The PDK used here is ASAP7 with modified .lib files: the timing, capacitance and power values were changed, while the .lef, .gds and wire RC files are unchanged. All results below are for the modified .lib, and differ from what the original PDK gives.

`config.mk`:
```
export PLATFORM = asap7
export DESIGN_NAME = hazard_scoreboard_unit
export DESIGN_NICKNAME = d
export VERILOG_FILES = /design/src/rtl/hazard_scoreboard_unit.sv
export SDC_FILE = /design/constraint.sdc
export NUM_CORES = 1
export LEC_CHECK = 0
export BC_NLDM_LIB_FILES = /design/modified/asap7sc7p5t_AO_RVT_FF_nldm_211120.lib /design/modified/asap7sc7p5t_INVBUF_RVT_FF_nldm_220122.lib /design/modified/asap7sc7p5t_OA_RVT_FF_nldm_211120.lib /design/modified/asap7sc7p5t_SIMPLE_RVT_FF_nldm_211120.lib /design/modified/asap7sc7p5t_SEQ_RVT_FF_nldm_220123.lib
export BUFFER_PORTS_ARGS = -buffer_cell BUFx2_ASAP7_75t_R
export CAP_MARGIN = 20
export CORE_MARGIN = 1
export CORE_UTILIZATION = 45
export CORNER = BC
export DETAILED_ROUTE_END_ITERATION = 10
export GPL_TIMING_DRIVEN = 1
export PLACE_DENSITY = 0.74
export SETUP_SLACK_MARGIN = 40.0
export SLEW_MARGIN = 20
export SYNTH_ARGS = -nofsm -noshare
export SYNTH_HDL_FRONTEND = slang
export SYNTH_SLANG_ARGS = --single-unit
```
`constraint.sdc`:
```
# times in ps, capacitances in fF
create_clock -name clk -period 380 [get_ports clk]
set_input_delay 57 -clock clk [delete_from_list [all_inputs] [get_ports clk]]
set_output_delay 57 -clock clk [all_outputs]
set_load 3 [all_outputs]
```
`src/rtl/hazard_scoreboard_unit.sv`:
```
// Hazard unit for the F/D/E/M/W pipeline: stall/flush/forwarding control,
// a one-deep scoreboard for multi-cycle mul/div ops, and a stall-cycle counter.
module hazard_scoreboard_unit #(
  parameter int REG_ADDR_W = 5,
  parameter int MD_LATENCY = 4,
  parameter int CNT_W      = 32
) (
  input  logic                  clk,
  input  logic                  rst,
  input  logic [REG_ADDR_W-1:0] rs_d,
  input  logic [REG_ADDR_W-1:0] rt_d,
  input  logic                  use_rs_d,
  input  logic                  use_rt_d,
  input  logic                  branch_d,
  input  logic                  md_d,
  input  logic [REG_ADDR_W-1:0] rs_e,
  input  logic [REG_ADDR_W-1:0] rt_e,
  input  logic [REG_ADDR_W-1:0] rd_e,
  input  logic                  reg_write_e,
  input  logic                  mem_to_reg_e,
  input  logic                  md_issue_e,
  input  logic [REG_ADDR_W-1:0] rd_m,
  input  logic                  reg_write_m,
  input  logic                  mem_to_reg_m,
  input  logic [REG_ADDR_W-1:0] rd_w,
  input  logic                  reg_write_w,
  input  logic                  branch_taken_d,
  output logic                  stall_f,
  output logic                  stall_d,
  output logic                  flush_d,
  output logic                  flush_e,
  output logic                  fwd_a_d,
  output logic                  fwd_b_d,
  output logic [1:0]            fwd_a_e,
  output logic [1:0]            fwd_b_e,
  output logic                  md_busy,
  output logic [REG_ADDR_W-1:0] md_rd,
  output logic                  md_done,
  output logic [CNT_W-1:0]      perf_stall_cycles
);

  localparam int        MD_CNT_W = 4;
  localparam logic [MD_CNT_W-1:0] MD_LOAD = MD_CNT_W'(MD_LATENCY - 1);

  typedef enum logic {
    MD_IDLE = 1'b0,
    MD_BUSY = 1'b1
  } md_state_t;

  md_state_t            md_state;
  logic [MD_CNT_W-1:0]  md_cnt;

  logic lw_stall;
  logic br_stall;
  logic md_stall;
  logic stall;

  // Register 0 is hardwired zero, so it never matches as a hazard source.
  function automatic logic match(input logic [REG_ADDR_W-1:0] x,
                                 input logic [REG_ADDR_W-1:0] y);
    return (x == y) && (y != '0);
  endfunction

  function automatic logic [1:0] fwd_e_sel(input logic [REG_ADDR_W-1:0] src);
    if (reg_write_m && match(src, rd_m))
      return 2'd1;
    else if (reg_write_w && match(src, rd_w))
      return 2'd2;
    else
      return 2'd0;
  endfunction

  always_comb begin
    lw_stall = mem_to_reg_e && reg_write_e &&
               ((use_rs_d && match(rs_d, rd_e)) || (use_rt_d && match(rt_d, rd_e)));

    br_stall = branch_d &&
               ((reg_write_e && (match(rs_d, rd_e) || match(rt_d, rd_e))) ||
                (mem_to_reg_m && reg_write_m &&
                 (match(rs_d, rd_m) || match(rt_d, rd_m))));

    // Released in the md_done cycle: the regfile write-through is visible to D.
    md_stall = md_busy && !md_done &&
               ((use_rs_d && match(rs_d, md_rd)) ||
                (use_rt_d && match(rt_d, md_rd)) || md_d);

    stall = lw_stall || br_stall || md_stall;
  end

  assign stall_f = stall;
  assign stall_d = stall;
  assign flush_e = stall;
  assign flush_d = branch_taken_d && !stall;

  assign fwd_a_d = reg_write_m && match(rs_d, rd_m) && !mem_to_reg_m;
  assign fwd_b_d = reg_write_m && match(rt_d, rd_m) && !mem_to_reg_m;
  assign fwd_a_e = fwd_e_sel(rs_e);
  assign fwd_b_e = fwd_e_sel(rt_e);

  // md_busy covers BUSY plus the md_done cycle, so it is held as its own flop.
  always_ff @(posedge clk) begin
    if (rst) begin
      md_state <= MD_IDLE;
      md_cnt   <= '0;
      md_busy  <= 1'b0;
      md_rd    <= '0;
      md_done  <= 1'b0;
    end else begin
      md_done <= 1'b0;
      case (md_state)
        MD_IDLE: begin
          if (md_issue_e) begin
            md_state <= MD_BUSY;
            md_cnt   <= MD_LOAD;
            md_rd    <= rd_e;
            md_busy  <= 1'b1;
          end else begin
            md_busy  <= 1'b0;
          end
        end
        MD_BUSY: begin
          if (md_cnt == MD_CNT_W'(1)) begin
            md_state <= MD_IDLE;
            md_cnt   <= '0;
            md_done  <= 1'b1;
          end else begin
            md_cnt   <= md_cnt - MD_CNT_W'(1);
          end
        end
        default: begin
          md_state <= MD_IDLE;
          md_cnt   <= '0;
          md_busy  <= 1'b0;
        end
      endcase
    end
  end

  always_ff @(posedge clk) begin
    if (rst)
      perf_stall_cycles <= '0;
    else if (stall && (perf_stall_cycles != '1))
      perf_stall_cycles <= perf_stall_cycles + CNT_W'(1);
  end

endmodule

```
`asap7_excerpts/config.mk`:
```
# From asap7/config.mk (excerpt)
# A value set with ?= is a default, which the design's own settings replace.
export DONT_USE_CELLS          = *x1p*_ASAP7* *xp*_ASAP7*
export DONT_USE_CELLS          += SDF* ICG*
export MIN_ROUTING_LAYER       ?= M2
export MIN_CLK_ROUTING_LAYER   ?= M4
export MAX_ROUTING_LAYER       ?= M7
```
`asap7_excerpts/tech.lef`:
```
# From asap7/lef/asap7_tech_1x_201209.lef (excerpt)
LAYER M2
  TYPE ROUTING ;
  DIRECTION HORIZONTAL ;
  WIDTH 0.018 ;
  PITCH 0.045 0.036 ;
END M2
LAYER M3
  TYPE ROUTING ;
  DIRECTION VERTICAL ;
  PITCH 0.036 ;
  WIDTH 0.018 ;
END M3
LAYER M4
  TYPE ROUTING ;
  DIRECTION HORIZONTAL ;
  PITCH 0.048 ;
  WIDTH 0.024 ;
END M4
LAYER M5
  TYPE ROUTING ;
  DIRECTION VERTICAL ;
  PITCH 0.048 ;
  WIDTH 0.024 ;
END M5
LAYER M6
  TYPE ROUTING ;
  DIRECTION HORIZONTAL ;
  PITCH 0.064 ;
  WIDTH 0.032 ;
END M6
LAYER M7
  TYPE ROUTING ;
  DIRECTION VERTICAL ;
  PITCH 0.064 ;
  WIDTH 0.032 ;
  TYPE ROUTING ;
  DIRECTION VERTICAL ;
END M7
# From asap7/lef/asap7sc7p5t_28_R_1x_220121a.lef (excerpt)
SITE asap7sc7p5t
  CLASS CORE ;
  SIZE 0.054 BY 0.270 ;
END asap7sc7p5t
```
`asap7_excerpts/setRC.tcl`:
```
# From asap7/setRC.tcl (excerpt)
# Resistance in kohm and capacitance in fF, per um of wire. Final timing uses extracted values instead.
set_layer_rc -layer M2 -resistance 4.62311E-02 -capacitance 1.84542E-01
set_layer_rc -layer M3 -resistance 3.63251E-02 -capacitance 1.53955E-01
set_layer_rc -layer M4 -resistance 2.03083E-02 -capacitance 1.89434E-01
set_layer_rc -layer M5 -resistance 1.93005E-02 -capacitance 1.71593E-01
set_layer_rc -layer M6 -resistance 1.18619E-02 -capacitance 1.76146E-01
set_layer_rc -layer M7 -resistance 1.25311E-02 -capacitance 1.47030E-01
set_wire_rc -signal -resistance 3.23151E-02 -capacitance 1.73323E-01
set_wire_rc -clock -resistance 5.13971E-02 -capacitance 1.44549E-01
```
`asap7_excerpts/modified/cells.lib`:
```
/* modified .lib: these are not the original PDK's values */
/* Excerpt of the modified library that the flow read. It holds, for a selection of cell families,
   the type with the most total area after synthesis. Some cells of the worst setup path after
   synthesis are included. Delay tables are given for some arcs of that path, cut to the rows and
   columns near its slews and loads. Of an arc's conditions, only those that set its delay on the
   path are kept. The other tables are samples, cut to their first index points. All files have the
   units and conditions of the first. Other cells, attributes and tables are omitted. */
/* /design/modified/asap7sc7p5t_AO_RVT_FF_nldm_211120.lib (modified) */
library (asap7sc7p5t_AO_RVT_FF_nldm_211120) {
  delay_model : table_lookup;
  capacitive_load_unit (1,ff);
  leakage_power_unit : "1pW";
  time_unit : "1ps";
  voltage_unit : "1V";
  input_threshold_pct_fall : 50;
  input_threshold_pct_rise : 50;
  nom_voltage : 0.77;
  output_threshold_pct_fall : 50;
  output_threshold_pct_rise : 50;
  slew_lower_threshold_pct_fall : 10;
  slew_lower_threshold_pct_rise : 10;
  slew_upper_threshold_pct_fall : 90;
  slew_upper_threshold_pct_rise : 90;
  lu_table_template (delay_template_7x7_x1) {
    variable_1 : input_net_transition;
    variable_2 : total_output_net_capacitance;
  }
  cell (AO21x1_ASAP7_75t_R) {
    area : 0.08748;
    leakage_power () {
      value : 61.5113;
    }
    pin (Y) {
      direction : output;
      function : "(A1 * A2) + (B)";
    }
    pin (A1) {
      direction : input;
      capacitance : 0.626208;
      rise_capacitance : 0.626208;
      fall_capacitance : 0.617713;
    }
    pin (A2) {
      direction : input;
      capacitance : 0.640515;
      rise_capacitance : 0.640515;
      fall_capacitance : 0.640341;
    }
    pin (B) {
      direction : input;
      capacitance : 0.640808;
      rise_capacitance : 0.633086;
      fall_capacitance : 0.640808;
    }
  }
  cell (AO22x1_ASAP7_75t_R) {
    area : 0.13122;
    pin (Y) {
      direction : output;
      function : "(A1 * A2) + (B1 * B2)";
      timing () {
        related_pin : "A2";
        timing_sense : positive_unate;
        timing_type : combinational;
        when : "(A1 * !B1 * !B2)";
        cell_rise (delay_template_7x7_x1) {
          index_1 ("10, 20, 40");
          index_2 ("0.72, 1.44");
          values ( \
            "28.7442, 32.7342", \
            "33.5127, 37.4958", \
            "40.4233, 44.4427" \
          );
        }
      }
    }
    pin (A1) {
      direction : input;
      capacitance : 0.419272;
      rise_capacitance : 0.419272;
      fall_capacitance : 0.419036;
    }
    pin (A2) {
      direction : input;
      capacitance : 0.455604;
      rise_capacitance : 0.450011;
      fall_capacitance : 0.455604;
    }
    pin (B1) {
      direction : input;
      capacitance : 0.443881;
      rise_capacitance : 0.443881;
      fall_capacitance : 0.438637;
    }
    pin (B2) {
      direction : input;
      capacitance : 0.47079;
      rise_capacitance : 0.47079;
      fall_capacitance : 0.470208;
    }
  }
}
/* /design/modified/asap7sc7p5t_INVBUF_RVT_FF_nldm_220122.lib (modified) */
library (asap7sc7p5t_INVBUF_RVT_FF_nldm_211120) {
  lu_table_template (delay_template_7x7_x1) {
    variable_1 : input_net_transition;
    variable_2 : total_output_net_capacitance;
  }
  power_lut_template (power_template_7x7_x1) {
    variable_1 : input_transition_time;
    variable_2 : total_output_net_capacitance;
  }
  cell (BUFx2_ASAP7_75t_R) {
    area : 0.0729;
    leakage_power () {
      value : 100.025;
    }
    pin (Y) {
      direction : output;
      function : "A";
      internal_power () {
        related_pin : "A";
        rise_power (power_template_7x7_x1) {
          index_1 ("5, 10, 20");
          index_2 ("1.44, 2.88");
          values ( \
            "0.218548, 0.228521", \
            "0.212006, 0.220691", \
            "0.206452, 0.212519" \
          );
        }
      }
    }
    pin (A) {
      direction : input;
      capacitance : 0.444322;
      rise_capacitance : 0.444322;
      fall_capacitance : 0.444064;
    }
  }
  cell (BUFx3_ASAP7_75t_R) {
    area : 0.08748;
    pin (Y) {
      direction : output;
      function : "A";
      timing () {
        related_pin : "A";
        timing_sense : positive_unate;
        timing_type : combinational;
        cell_fall (delay_template_7x7_x1) {
          index_1 ("40, 80");
          index_2 ("5.76, 11.52, 23.04");
          values ( \
            "43.2075, 51.3533, 66.5019", \
            "54.4397, 62.7766, 78.0417" \
          );
        }
      }
    }
    pin (A) {
      direction : input;
      capacitance : 0.534005;
      rise_capacitance : 0.533892;
      fall_capacitance : 0.534005;
    }
  }
  cell (INVx1_ASAP7_75t_R) {
    area : 0.04374;
    leakage_power () {
      value : 33.5947;
    }
    pin (Y) {
      direction : output;
      function : "!A";
      timing () {
        related_pin : "A";
        timing_sense : negative_unate;
        timing_type : combinational;
        cell_rise (delay_template_7x7_x1) {
          index_1 ("10, 20, 40, 80");
          index_2 ("2.88, 5.76, 11.52");
          values ( \
            "17.8752, 28.6667, 50.0827", \
            "22.8255, 33.6226, 54.9706", \
            "30.4458, 43.4642, 65.1506", \
            "40.9826, 58.5087, 84.7648" \
          );
        }
      }
    }
    pin (A) {
      direction : input;
      capacitance : 0.60167;
      rise_capacitance : 0.601637;
      fall_capacitance : 0.60167;
    }
  }
}
/* /design/modified/asap7sc7p5t_OA_RVT_FF_nldm_211120.lib (modified) */
library (asap7sc7p5t_OA_RVT_FF_nldm_211120) {
  lu_table_template (delay_template_7x7_x1) {
    variable_1 : input_net_transition;
    variable_2 : total_output_net_capacitance;
  }
  cell (OA211x2_ASAP7_75t_R) {
    area : 0.11664;
    leakage_power () {
      value : 73.6129;
    }
    pin (Y) {
      direction : output;
      function : "(A1 * B * C) + (A2 * B * C)";
      timing () {
        related_pin : "A1";
        timing_sense : positive_unate;
        timing_type : combinational;
        cell_rise (delay_template_7x7_x1) {
          index_1 ("5, 10");
          index_2 ("1.44, 2.88");
          values ( \
            "29.8129, 34.255", \
            "31.9992, 36.294" \
          );
        }
      }
    }
    pin (A1) {
      direction : input;
      capacitance : 0.422109;
      rise_capacitance : 0.418578;
      fall_capacitance : 0.422109;
    }
    pin (A2) {
      direction : input;
      capacitance : 0.444927;
      rise_capacitance : 0.444652;
      fall_capacitance : 0.444927;
    }
    pin (B) {
      direction : input;
      capacitance : 0.340873;
      rise_capacitance : 0.340873;
      fall_capacitance : 0.335627;
    }
    pin (C) {
      direction : input;
      capacitance : 0.348864;
      rise_capacitance : 0.348864;
      fall_capacitance : 0.342531;
    }
  }
}
/* /design/modified/asap7sc7p5t_SIMPLE_RVT_FF_nldm_211120.lib (modified) */
library (asap7sc7p5t_SIMPLE_RVT_FF_nldm_250407) {
  lu_table_template (delay_template_7x7) {
    variable_1 : input_net_transition;
    variable_2 : total_output_net_capacitance;
  }
  power_lut_template (power_template_7x7) {
    variable_1 : input_transition_time;
    variable_2 : total_output_net_capacitance;
  }
  cell (AND3x1_ASAP7_75t_R) {
    area : 0.08748;
    cell_leakage_power : 48.3617;
    leakage_power () {
      value : 48.3617;
    }
    pin (Y) {
      direction : output;
      function : "(A * B * C)";
    }
    pin (A) {
      direction : input;
      capacitance : 0.58799;
      rise_capacitance : 0.58718;
      fall_capacitance : 0.58799;
    }
    pin (B) {
      direction : input;
      capacitance : 0.551202;
      rise_capacitance : 0.551202;
      fall_capacitance : 0.541148;
    }
    pin (C) {
      direction : input;
      capacitance : 0.580875;
      rise_capacitance : 0.580875;
      fall_capacitance : 0.57013;
    }
  }
  cell (AND4x1_ASAP7_75t_R) {
    area : 0.10206;
    pin (Y) {
      direction : output;
      function : "(A * B * C * D)";
      timing () {
        related_pin : "C";
        timing_sense : positive_unate;
        timing_type : combinational;
        cell_rise (delay_template_7x7) {
          index_1 ("5, 10, 20");
          index_2 ("0.72, 1.44, 2.88");
          values ( \
            "33.328, 37.8587, 45.4628", \
            "34.5083, 39.0428, 46.6314", \
            "36.7637, 41.2866, 48.8695" \
          );
        }
      }
    }
    pin (A) {
      direction : input;
      capacitance : 0.591831;
      rise_capacitance : 0.590749;
      fall_capacitance : 0.591831;
    }
    pin (B) {
      direction : input;
      capacitance : 0.552473;
      rise_capacitance : 0.552473;
      fall_capacitance : 0.542984;
    }
    pin (C) {
      direction : input;
      capacitance : 0.5509;
      rise_capacitance : 0.5509;
      fall_capacitance : 0.540569;
    }
    pin (D) {
      direction : input;
      capacitance : 0.56705;
      rise_capacitance : 0.56705;
      fall_capacitance : 0.556063;
    }
  }
  cell (NAND2x1_ASAP7_75t_R) {
    area : 0.08748;
    cell_leakage_power : 75.9437;
    leakage_power () {
      value : 75.9437;
    }
    pin (Y) {
      direction : output;
      function : "(!A) + (!B)";
      timing () {
        related_pin : "A";
        timing_sense : negative_unate;
        timing_type : combinational;
        cell_rise (delay_template_7x7) {
          index_1 ("5, 10, 20");
          index_2 ("0.72, 1.44");
          values ( \
            "11.71, 14.7334", \
            "14.1849, 17.2264", \
            "18.5644, 22.1833" \
          );
        }
      }
    }
    pin (A) {
      direction : input;
      capacitance : 0.873974;
      rise_capacitance : 0.873974;
      fall_capacitance : 0.846701;
    }
    pin (B) {
      direction : input;
      capacitance : 0.875246;
      rise_capacitance : 0.873941;
      fall_capacitance : 0.875246;
    }
  }
  cell (NOR2x1_ASAP7_75t_R) {
    area : 0.08748;
    cell_leakage_power : 31.6523;
    leakage_power () {
      value : 31.6523;
    }
    pin (Y) {
      direction : output;
      function : "(!A * !B)";
      timing () {
        related_pin : "A";
        timing_sense : negative_unate;
        timing_type : combinational;
        cell_fall (delay_template_7x7) {
          index_1 ("20, 40");
          index_2 ("2.88, 5.76, 11.52, 23.04");
          values ( \
            "26.6766, 37.4579, 58.6618, 100.894", \
            "34.5176, 47.3487, 68.9059, 111.167" \
          );
        }
      }
    }
    pin (A) {
      direction : input;
      capacitance : 0.936918;
      rise_capacitance : 0.905365;
      fall_capacitance : 0.936918;
    }
    pin (B) {
      direction : input;
      capacitance : 0.949603;
      rise_capacitance : 0.949603;
      fall_capacitance : 0.947918;
    }
  }
  cell (OR3x1_ASAP7_75t_R) {
    area : 0.08748;
    cell_leakage_power : 44.4121;
    leakage_power () {
      value : 44.4121;
    }
    pin (Y) {
      direction : output;
      function : "(A) + (B) + (C)";
      timing () {
        related_pin : "A";
        timing_sense : positive_unate;
        timing_type : combinational;
        cell_rise (delay_template_7x7) {
          index_1 ("5, 10, 20");
          index_2 ("0.72, 1.44, 2.88");
          values ( \
            "8.98698, 10.8595, 14.3692", \
            "10.253, 12.1279, 15.6443", \
            "11.9822, 13.8841, 17.4488" \
          );
        }
      }
    }
    pin (A) {
      direction : input;
      capacitance : 0.673306;
      rise_capacitance : 0.673306;
      fall_capacitance : 0.672041;
    }
    pin (B) {
      direction : input;
      capacitance : 0.631583;
      rise_capacitance : 0.619504;
      fall_capacitance : 0.631583;
    }
    pin (C) {
      direction : input;
      capacitance : 0.665656;
      rise_capacitance : 0.652158;
      fall_capacitance : 0.665656;
    }
  }
  cell (XNOR2x2_ASAP7_75t_R) {
    area : 0.16038;
    cell_leakage_power : 129.667;
    leakage_power () {
      value : 129.667;
    }
    pin (Y) {
      direction : output;
      function : "(A * B) + (!A * !B)";
      timing () {
        related_pin : "A";
        timing_sense : non_unate;
        timing_type : combinational;
        cell_rise (delay_template_7x7) {
          index_1 ("5, 10");
          index_2 ("1.44, 2.88");
          values ( \
            "25.0897, 27.8333", \
            "26.4877, 29.2378" \
          );
        }
      }
      internal_power () {
        related_pin : "B";
        rise_power (power_template_7x7) {
          index_1 ("5, 10");
          index_2 ("1.44, 2.88");
          values ( \
            "1.30689, 1.32751", \
            "1.2944, 1.31379" \
          );
        }
      }
    }
    pin (A) {
      direction : input;
      capacitance : 1.14717;
      rise_capacitance : 1.14038;
      fall_capacitance : 1.14717;
    }
    pin (B) {
      direction : input;
      capacitance : 1.0752;
      rise_capacitance : 1.0752;
      fall_capacitance : 0.97331;
    }
  }
}
/* /design/modified/asap7sc7p5t_SEQ_RVT_FF_nldm_220123.lib (modified) */
library (asap7sc7p5t_SEQ_RVT_FF_nldm_220123) {
  lu_table_template (delay_template_7x7) {
    variable_1 : input_net_transition;
    variable_2 : total_output_net_capacitance;
  }
  power_lut_template (passive_power_template_7x1) {
    variable_1 : input_transition_time;
  }
  cell (DFFHQNx1_ASAP7_75t_R) {
    area : 0.2916;
    leakage_power () {
      value : 177.824;
    }
    pin (QN) {
      direction : output;
      function : "IQN";
      timing () {
        related_pin : "CLK";
        timing_sense : non_unate;
        timing_type : rising_edge;
        cell_rise (delay_template_7x7) {
          index_1 ("5, 10");
          index_2 ("0.72, 1.44, 2.88");
          values ( \
            "30.3794, 33.3776, 38.2796", \
            "31.795, 34.7574, 39.665" \
          );
        }
      }
    }
    pin (CLK) {
      direction : input;
      capacitance : 0.438488;
      rise_capacitance : 0.434657;
      fall_capacitance : 0.438488;
      internal_power () {
        when : "(!D * !QN)";
        fall_power (passive_power_template_7x1) {
          index_1 ("5, 10");
          values ( \
            "0.678842, 0.673363" \
          );
        }
      }
    }
    pin (D) {
      direction : input;
      capacitance : 0.521934;
      rise_capacitance : 0.521934;
      fall_capacitance : 0.520175;
    }
    ff (IQN,IQNN) {
      clocked_on : "CLK";
      next_state : "!D";
    }
  }
}
```
# results with the modified .lib
Word level (Yosys, flattened, before mapping):

Cells that the tools add are included.

* $add $sub $neg: 2
* equal/unequal tests: 13
* multiplexer cells: 11
* bitwise logic cells: 1
* reduce and logical (&&, ||, !) cells: 49

Operator list (count)
* 5-bit equality test: 10
* 32-bit by 1-bit adder with 32-bit output, second input constant: 1
* 1-bit logical AND: 32
* 32-bit inequality test, second input constant: 1
* 5-bit nonzero test: 4
* 1-bit logical OR: 8
* 2-bit 2-to-1 mux: 4
* 4-bit 2-to-1 mux: 2
* 4-bit one-hot mux with 2 select lines: 1
* 4-bit by 1-bit equality test with 1-bit output, second input constant: 1
* 4-bit by 1-bit subtractor with 4-bit output, second input constant: 1
* 1-bit zero test: 3
* 1-bit 2-to-1 mux: 3
* 2-bit inequality test, second input constant: 1
* 1-bit one-hot mux with 2 select lines: 1
* 2-bit AND reduction: 1
* 2-bit OR reduction: 1
* 1-bit NOT: 1

* register bits after elaboration: 44
* input port bits: 48
* output and inout port bits: 49
* logic and storage cells: 82

Longest topological paths before layout:

* word-level depth: 10
* gate-level depth with buffers: 10
* mapped depth without buffers: 7

Worst setup path before layout:

OpenSTA, ideal clock, no wires.

* path kind: input to output
* start: input port rd_e[1]
* end: output port stall_d
* arrival time: 368.7 ps
* data required time: 323.0 ps
* slack: -45.7 ps
* cell stages on the path: 8
* buffers on the path: 2
* cells stage by stage: XNOR2x2 -> AND5x1 -> AO22x1 -> AND4x1 -> NOR2x1 -> BUFx3 -> INVx1 -> BUFx2

* cells in the longest elaborated chain, start to end: 8
* elaborated cells between the ends (all ways): 15
* classes of those cells: 2 x eq/ne; 13 x reduce/logical

RTL lines
* start: declaration: RTL line 18 `input logic [REG_ADDR_W-1:0] rd_e,`
* 5-bit equality test or 5-bit nonzero test (tied branches): RTL line 61 `return (x == y) && (y != '0);`
* 1-bit logical AND: RTL line 61
* 1-bit logical OR: RTL line 78 `((reg_write_e && (match(rs_d, rd_e) || match(rt_d, rd_e))) ||`
* 1-bit logical AND: RTL line 78
* 1-bit logical OR: RTL line 78
* 1-bit logical AND: RTL line 77 `br_stall = branch_d &&`
* 1-bit logical OR * (2 in a row): RTL line 87 `stall = lw_stall || br_stall || md_stall;`
* end: declaration: RTL line 29 `output logic stall_d,`

Every way passes the cells marked *; elsewhere a longest branch is shown, timed or not.

Worst setup path in the final report:

* start: register md_rd[3]
* end: output port stall_d

* cells in the longest elaborated chain, start to end: 7
* elaborated cells between the ends (all ways): 11
* classes of those cells: 2 x eq/ne; 9 x reduce/logical

RTL lines
* start: declaration: RTL line 37 `output logic [REG_ADDR_W-1:0] md_rd,`
* start signal: assignment: RTL line 115 `md_rd <= rd_e;`
* 5-bit equality test or 5-bit nonzero test (tied branches): RTL line 61
* 1-bit logical AND: RTL line 61
* 1-bit logical AND (on tied branches): RTL line 84, 85
* 1-bit logical OR *: RTL line 84 `((use_rs_d && match(rs_d, md_rd)) ||`
* 1-bit logical OR *: RTL line 85 `(use_rt_d && match(rt_d, md_rd)) || md_d);`
* 1-bit logical AND *: RTL line 83 `md_stall = md_busy && !md_done &&`
* 1-bit logical OR *: RTL line 87

Marks and branches as above.

Use of the excerpt's cells after synthesis:

Cells by type
* DFFHQNx1: count 44, total area 12.830 um^2
* XNOR2x2: count 33, total area 5.293 um^2
* BUFx2: count 32, total area 2.333 um^2
* INVx1: count 49, total area 2.143 um^2
* OA211x2: count 14, total area 1.633 um^2
* AO21x1: count 18, total area 1.575 um^2
* NOR2x1: count 18, total area 1.575 um^2
* OR3x1: count 16, total area 1.400 um^2
* AND3x1: count 14, total area 1.225 um^2
* NAND2x1: count 14, total area 1.225 um^2
* AND4x1: count 10, total area 1.021 um^2
* BUFx3: count 3, total area 0.262 um^2
* AO22x1: count 1, total area 0.131 um^2
* types not in the excerpt (16): count 103, total area 13.020 um^2
* total: count 369, total area 45.665 um^2

Worst setup path after synthesis, arc by arc:

OpenSTA, ideal clock, no wires.

* path kind: input to output
* input arrival: 57.0 ps

Arc by arc
* XNOR2x2: timing arc A to Y, edges fall to rise, input transition 0.0 ps, output load 0.50 fF, cell delay 21.9 ps, output arrival 78.9 ps
* AND5x1: timing arc E to Y, edges rise to rise, input transition 7.5 ps, output load 0.93 fF, cell delay 47.5 ps, output arrival 126.4 ps
* AO22x1: timing arc A2 to Y, edges rise to rise, input transition 21.2 ps, output load 0.55 fF, cell delay 33.0 ps, output arrival 159.4 ps
* AND4x1: timing arc C to Y, edges rise to rise, input transition 13.7 ps, output load 1.85 fF, cell delay 42.0 ps, output arrival 201.4 ps
* NOR2x1: timing arc A to Y, edges rise to fall, input transition 26.9 ps, output load 6.94 fF, cell delay 45.2 ps, output arrival 246.6 ps
* BUFx3: timing arc A to Y, edges fall to fall, input transition 64.4 ps, output load 7.61 fF, cell delay 52.7 ps, output arrival 299.3 ps
* INVx1: timing arc A to Y, edges fall to rise, input transition 28.9 ps, output load 3.89 fF, cell delay 30.3 ps, output arrival 329.7 ps
* BUFx2: timing arc A to Y, edges rise to rise, input transition 41.2 ps, output load 3.00 fF, cell delay 39.0 ps, output arrival 368.7 ps

* arrival time: 368.7 ps
* data required time: 323.0 ps
* slack: -45.7 ps

# results with the modified .lib
==> reports/metrics.yaml <==
outcome:
  status: "complete, but fails checks"
  violations: "negative setup slack"
hold_path:
  hold_depth: 1
  holdPathEnd: "md_busy$_SDFFE_PP0N_"
  hold_class: "flip-flop to flip-flop"
  worstHoldStart: "md_busy$_SDFFE_PP0N_"
critical_path:
  path_class: "flip-flop to output port"
  critPathTopFamily: "compound AO/OA/AOI/OAI gates"
  rr_worst_depth: 11
  reg2reg_slack_ps: -0.4
  required_ps: 323
  cp_slowest_cell: "AND5x2"
  crit_fanout: 4
  cp.arrival_ps: 352
  crit_path_start: "md_rd[3]$_SDFFE_PP0P_"
  critPathMaxStageDelay_ps: 52
  worstReg2RegEnd: "perf_stall_cycles[25]$_SDFFE_PP0P_"
  critPathCaptureType: "output port"
  timing.critical_path.buf_inv: 3
  crit_chain: "AND5x2 -> AOI211x1 -> AO221x1 -> AO221x2 -> NOR2x2 -> BUFx6f -> INVx5 -> BUFx6f"
  reg2reg_from: "md_rd[1]$_SDFFE_PP0P_"
  start_kind: "flip-flop"
  crit_top_cell: "BUFx6f"
floorplanning:
  ioPinCount: 97
  die_w_um: 12.07
  core_um2: 100.3
  die_h_um: 12.07
  initial_core_util_pct: 45.51
  die-area_um2: 145.8
  row_count: 37
cts:
  cts_tree: "done"
  cts_hold_buf: 0
  htreeDepth: 2
  clk_pin_slew_worst_paths_ps: 40
  clock_latency_ps: 66
  numCtsBuffers: 5
  cts_root_buf: "BUFx2"
  cts_buffer_depth: 2
  clkSinkCount: 44
detailed_routing:
  wl_per_cell_um: 1.820
  ant_nets: 0
  dr.pass1.iters: 4
  drt-total-wl_um: 992
  wl_m4_um: 93
  drc: 0
  via_count: 3581
  m2Wirelength_um: 374
  drt_iter0_drc: 71
  wl_m3_um: 484
  routed_via_density: 6.571
timing:
  finalSetupViolations: 5
  hold_violations: 0
  period_needed_ps: 408.5
  slew_viol_final: 0
  maxSlewHeadroom_pct: 36.05
  fmax_ghz: 2.448
  skew_ps: 7.015
  worst_pin_slew_ps: 204.7
  rsz0062_at_grt: "true"
  fin_ws_ps: -28.51
  period_share_pct: 107.5
place:
  portBuffers: 96
  place_inst: 520
  gp_congestion: 0.5404
  dp_hpwl_um: 783.4
power_and_ir_drop:
  switchingPower_w: 0.0001060
  power_switching_share_pct: 28.31
  power_density_nw_per_um2: 6524
  intPower_w: 0.0002685
  clockPowerShare_pct: 18.7
  pwr-share-comb_pct: 34.7
  leakage_nw: 38.37
  finalPower_w: 0.0003746
  ir_worst_vdd_mv: 2.402
  p_seq_share_pct: 46.6
synthesis:
  syn_avg_cell_area_um2: 0.1238
  synth_top_area_share_pct: 28.10
  seq_area_frac_synth_pct: 28.10
  synth-adder-area-share_pct: 0
  synth_area_um2: 45.67
  synth_xor_xnor_area_share_pct: 17.91
  synth_cell_type_count: 29
  synth-compound-area-share_pct: 17.62
  synth_area_leaders: "DFFHQNx1 (28%), XNOR2x2 (12%), XOR2x2 (6.3%), BUFx2 (5.1%), INVx1 (4.7%)"
  synth_nets: 417
  synthSimpleGateAreaFrac_pct: 24.46
  ys_warn_count: 1
  synth_seq_cells: 44
  synth_largest_area_cell: "DFFHQNx1"
  synth_comb_area_leader: "simple AND/OR/NAND/NOR gates"
  synth_cells: 369
global_routing:
  grt_max_degree: 33
  grt_overflow: 0
  grt_pass1_wl_mm: 1.599
  track_usage_pct: 8.126
  grt_pass1_vias: 3504
layout:
  final_layout_size_suffix_gt1_share_pct: 50.96
  layout.nets: 519
  area_growth_pct: 25.73
  diodes: 0
  instances_no_fill: 545
run:
  cap_violations: 0
[per-stage QoR]
step,util (%),setup TNS (ps),hold WS [ps],area (um2),setup WS (ps)
global placement,53.73,-34.44,37.40,53.92,-9.693
detailed placement,53.73,-58.73,38.08,53.92,-12.19
global route,57.22,-185.7,38.33,57.42,-40.57
finish,57.22,-110.2,40.01,57.42,-28.51
CTS,56.22,-128.3,40.38,56.41,-32.61
floorplan,-,0,36.20,46.28,6.323
[synth_stat cells (all sizes together)]
master / instances
OA21: 5
AOI211: 5
AND2: 6
NOR2: 18
NAND2: 14
OR5: 12
XOR2: 18
OA211: 14
AOI21: 10
AND3: 14
AO21: 18
AND4: 10
AO22: 1
BUF: 39
AOI221: 1
OAI21: 13
OR2: 8
OR4: 12
INV: 49
OA22: 1
XNOR2: 33
DFFHQN: 44
AND5: 6
OR3: 16
AO221: 2
[metal layers]
metal | up-vias | global-route usage, % | share of wire (%)
M1 | 1446 | - | -
M2 | 1888 | 18.28 | 38
M3 | 200 | 16.06 | 49
M4 | 47 | 3.107 | 9.4
M5 | 0 | 2.292 | 4.0
M6 | 0 | 0 | 0
M7 | - | 0 | 0
[flip-flops by register name, summed over array words and instances, names as in the netlist]
name / cells
md_done: 1
perf_stall_cycles: 32
md_cnt: 4
md_rd: 5
md_state: 1
md_busy: 1
[power groups by stage]
| stage | clock network, W | logic [W] | registers (W) |
|---|---|---|---|
| floorplan | 0 | 0.0000873 | 0.000177 |
| global placement | 0 | 0.000108 | 0.000181 |
| finish | 0.0000701 | 0.000130 | 0.000174 |
| CTS | 0.0000705 | 0.000123 | 0.000174 |
| global route | 0.0000762 | 0.000134 | 0.000175 |
| detailed placement | 0 | 0.000109 | 0.000181 |
[layout make-up]
| type | count | area (um2) |
|---|---|---|
| Fill cell | 534 | 42.92 |
| Clock buffer | 5 | 0.3645 |
| Multi-Input combinational cell | 237 | 27.77 |
| Tap cell | 74 | 2.158 |
| Inverter | 49 | 2.202 |
| Clock inverter | 2 | 0.1458 |
| Sequential cell | 44 | 12.90 |
| Timing Repair Buffer | 134 | 11.87 |
[timing repair]
action                                  4_1_cts  5_1_grt
cloned                                        2        1
endpoints found under the setup margin       31       34
setup buffers                                11        4
resized for setup                            28       14
pin swaps                                     7       25
[worst max path at each step]
| stage | to | slack (ps) | cells after the start |
|---|---|---|---|
| floorplan | stall_d | 6 | 8 |
| global placement | stall_d | -10 | 9 |
| detailed placement | flush_e | -12 | 9 |
| CTS | flush_e | -33 | 8 |
| global route | stall_d | -41 | 8 |
| finish | stall_d | -29 | 8 |
[logic make-up after synthesis]
family	count (synthesis)
compound gates	70
xor+xnor	51
buf+inv	88
flops	44
simple gates	116
[cells in the final DEF (no fill, tap or decap), drive strengths merged, types with 10 or more instances in the layout]
| master | count |
|---|---|
| AND3 | 14 |
| OR5 | 12 |
| XNOR2 | 33 |
| NAND2 | 14 |
| NOR2 | 18 |
| OA211 | 14 |
| BUF | 139 |
| AO21 | 18 |
| OAI21 | 13 |
| XOR2 | 18 |
| OR3 | 16 |
| OR4 | 12 |
| DFFHQN | 44 |
| AOI21 | 10 |
| INV | 51 |
| AND4 | 10 |
Note: power is estimated with default switching activity, not from simulation.
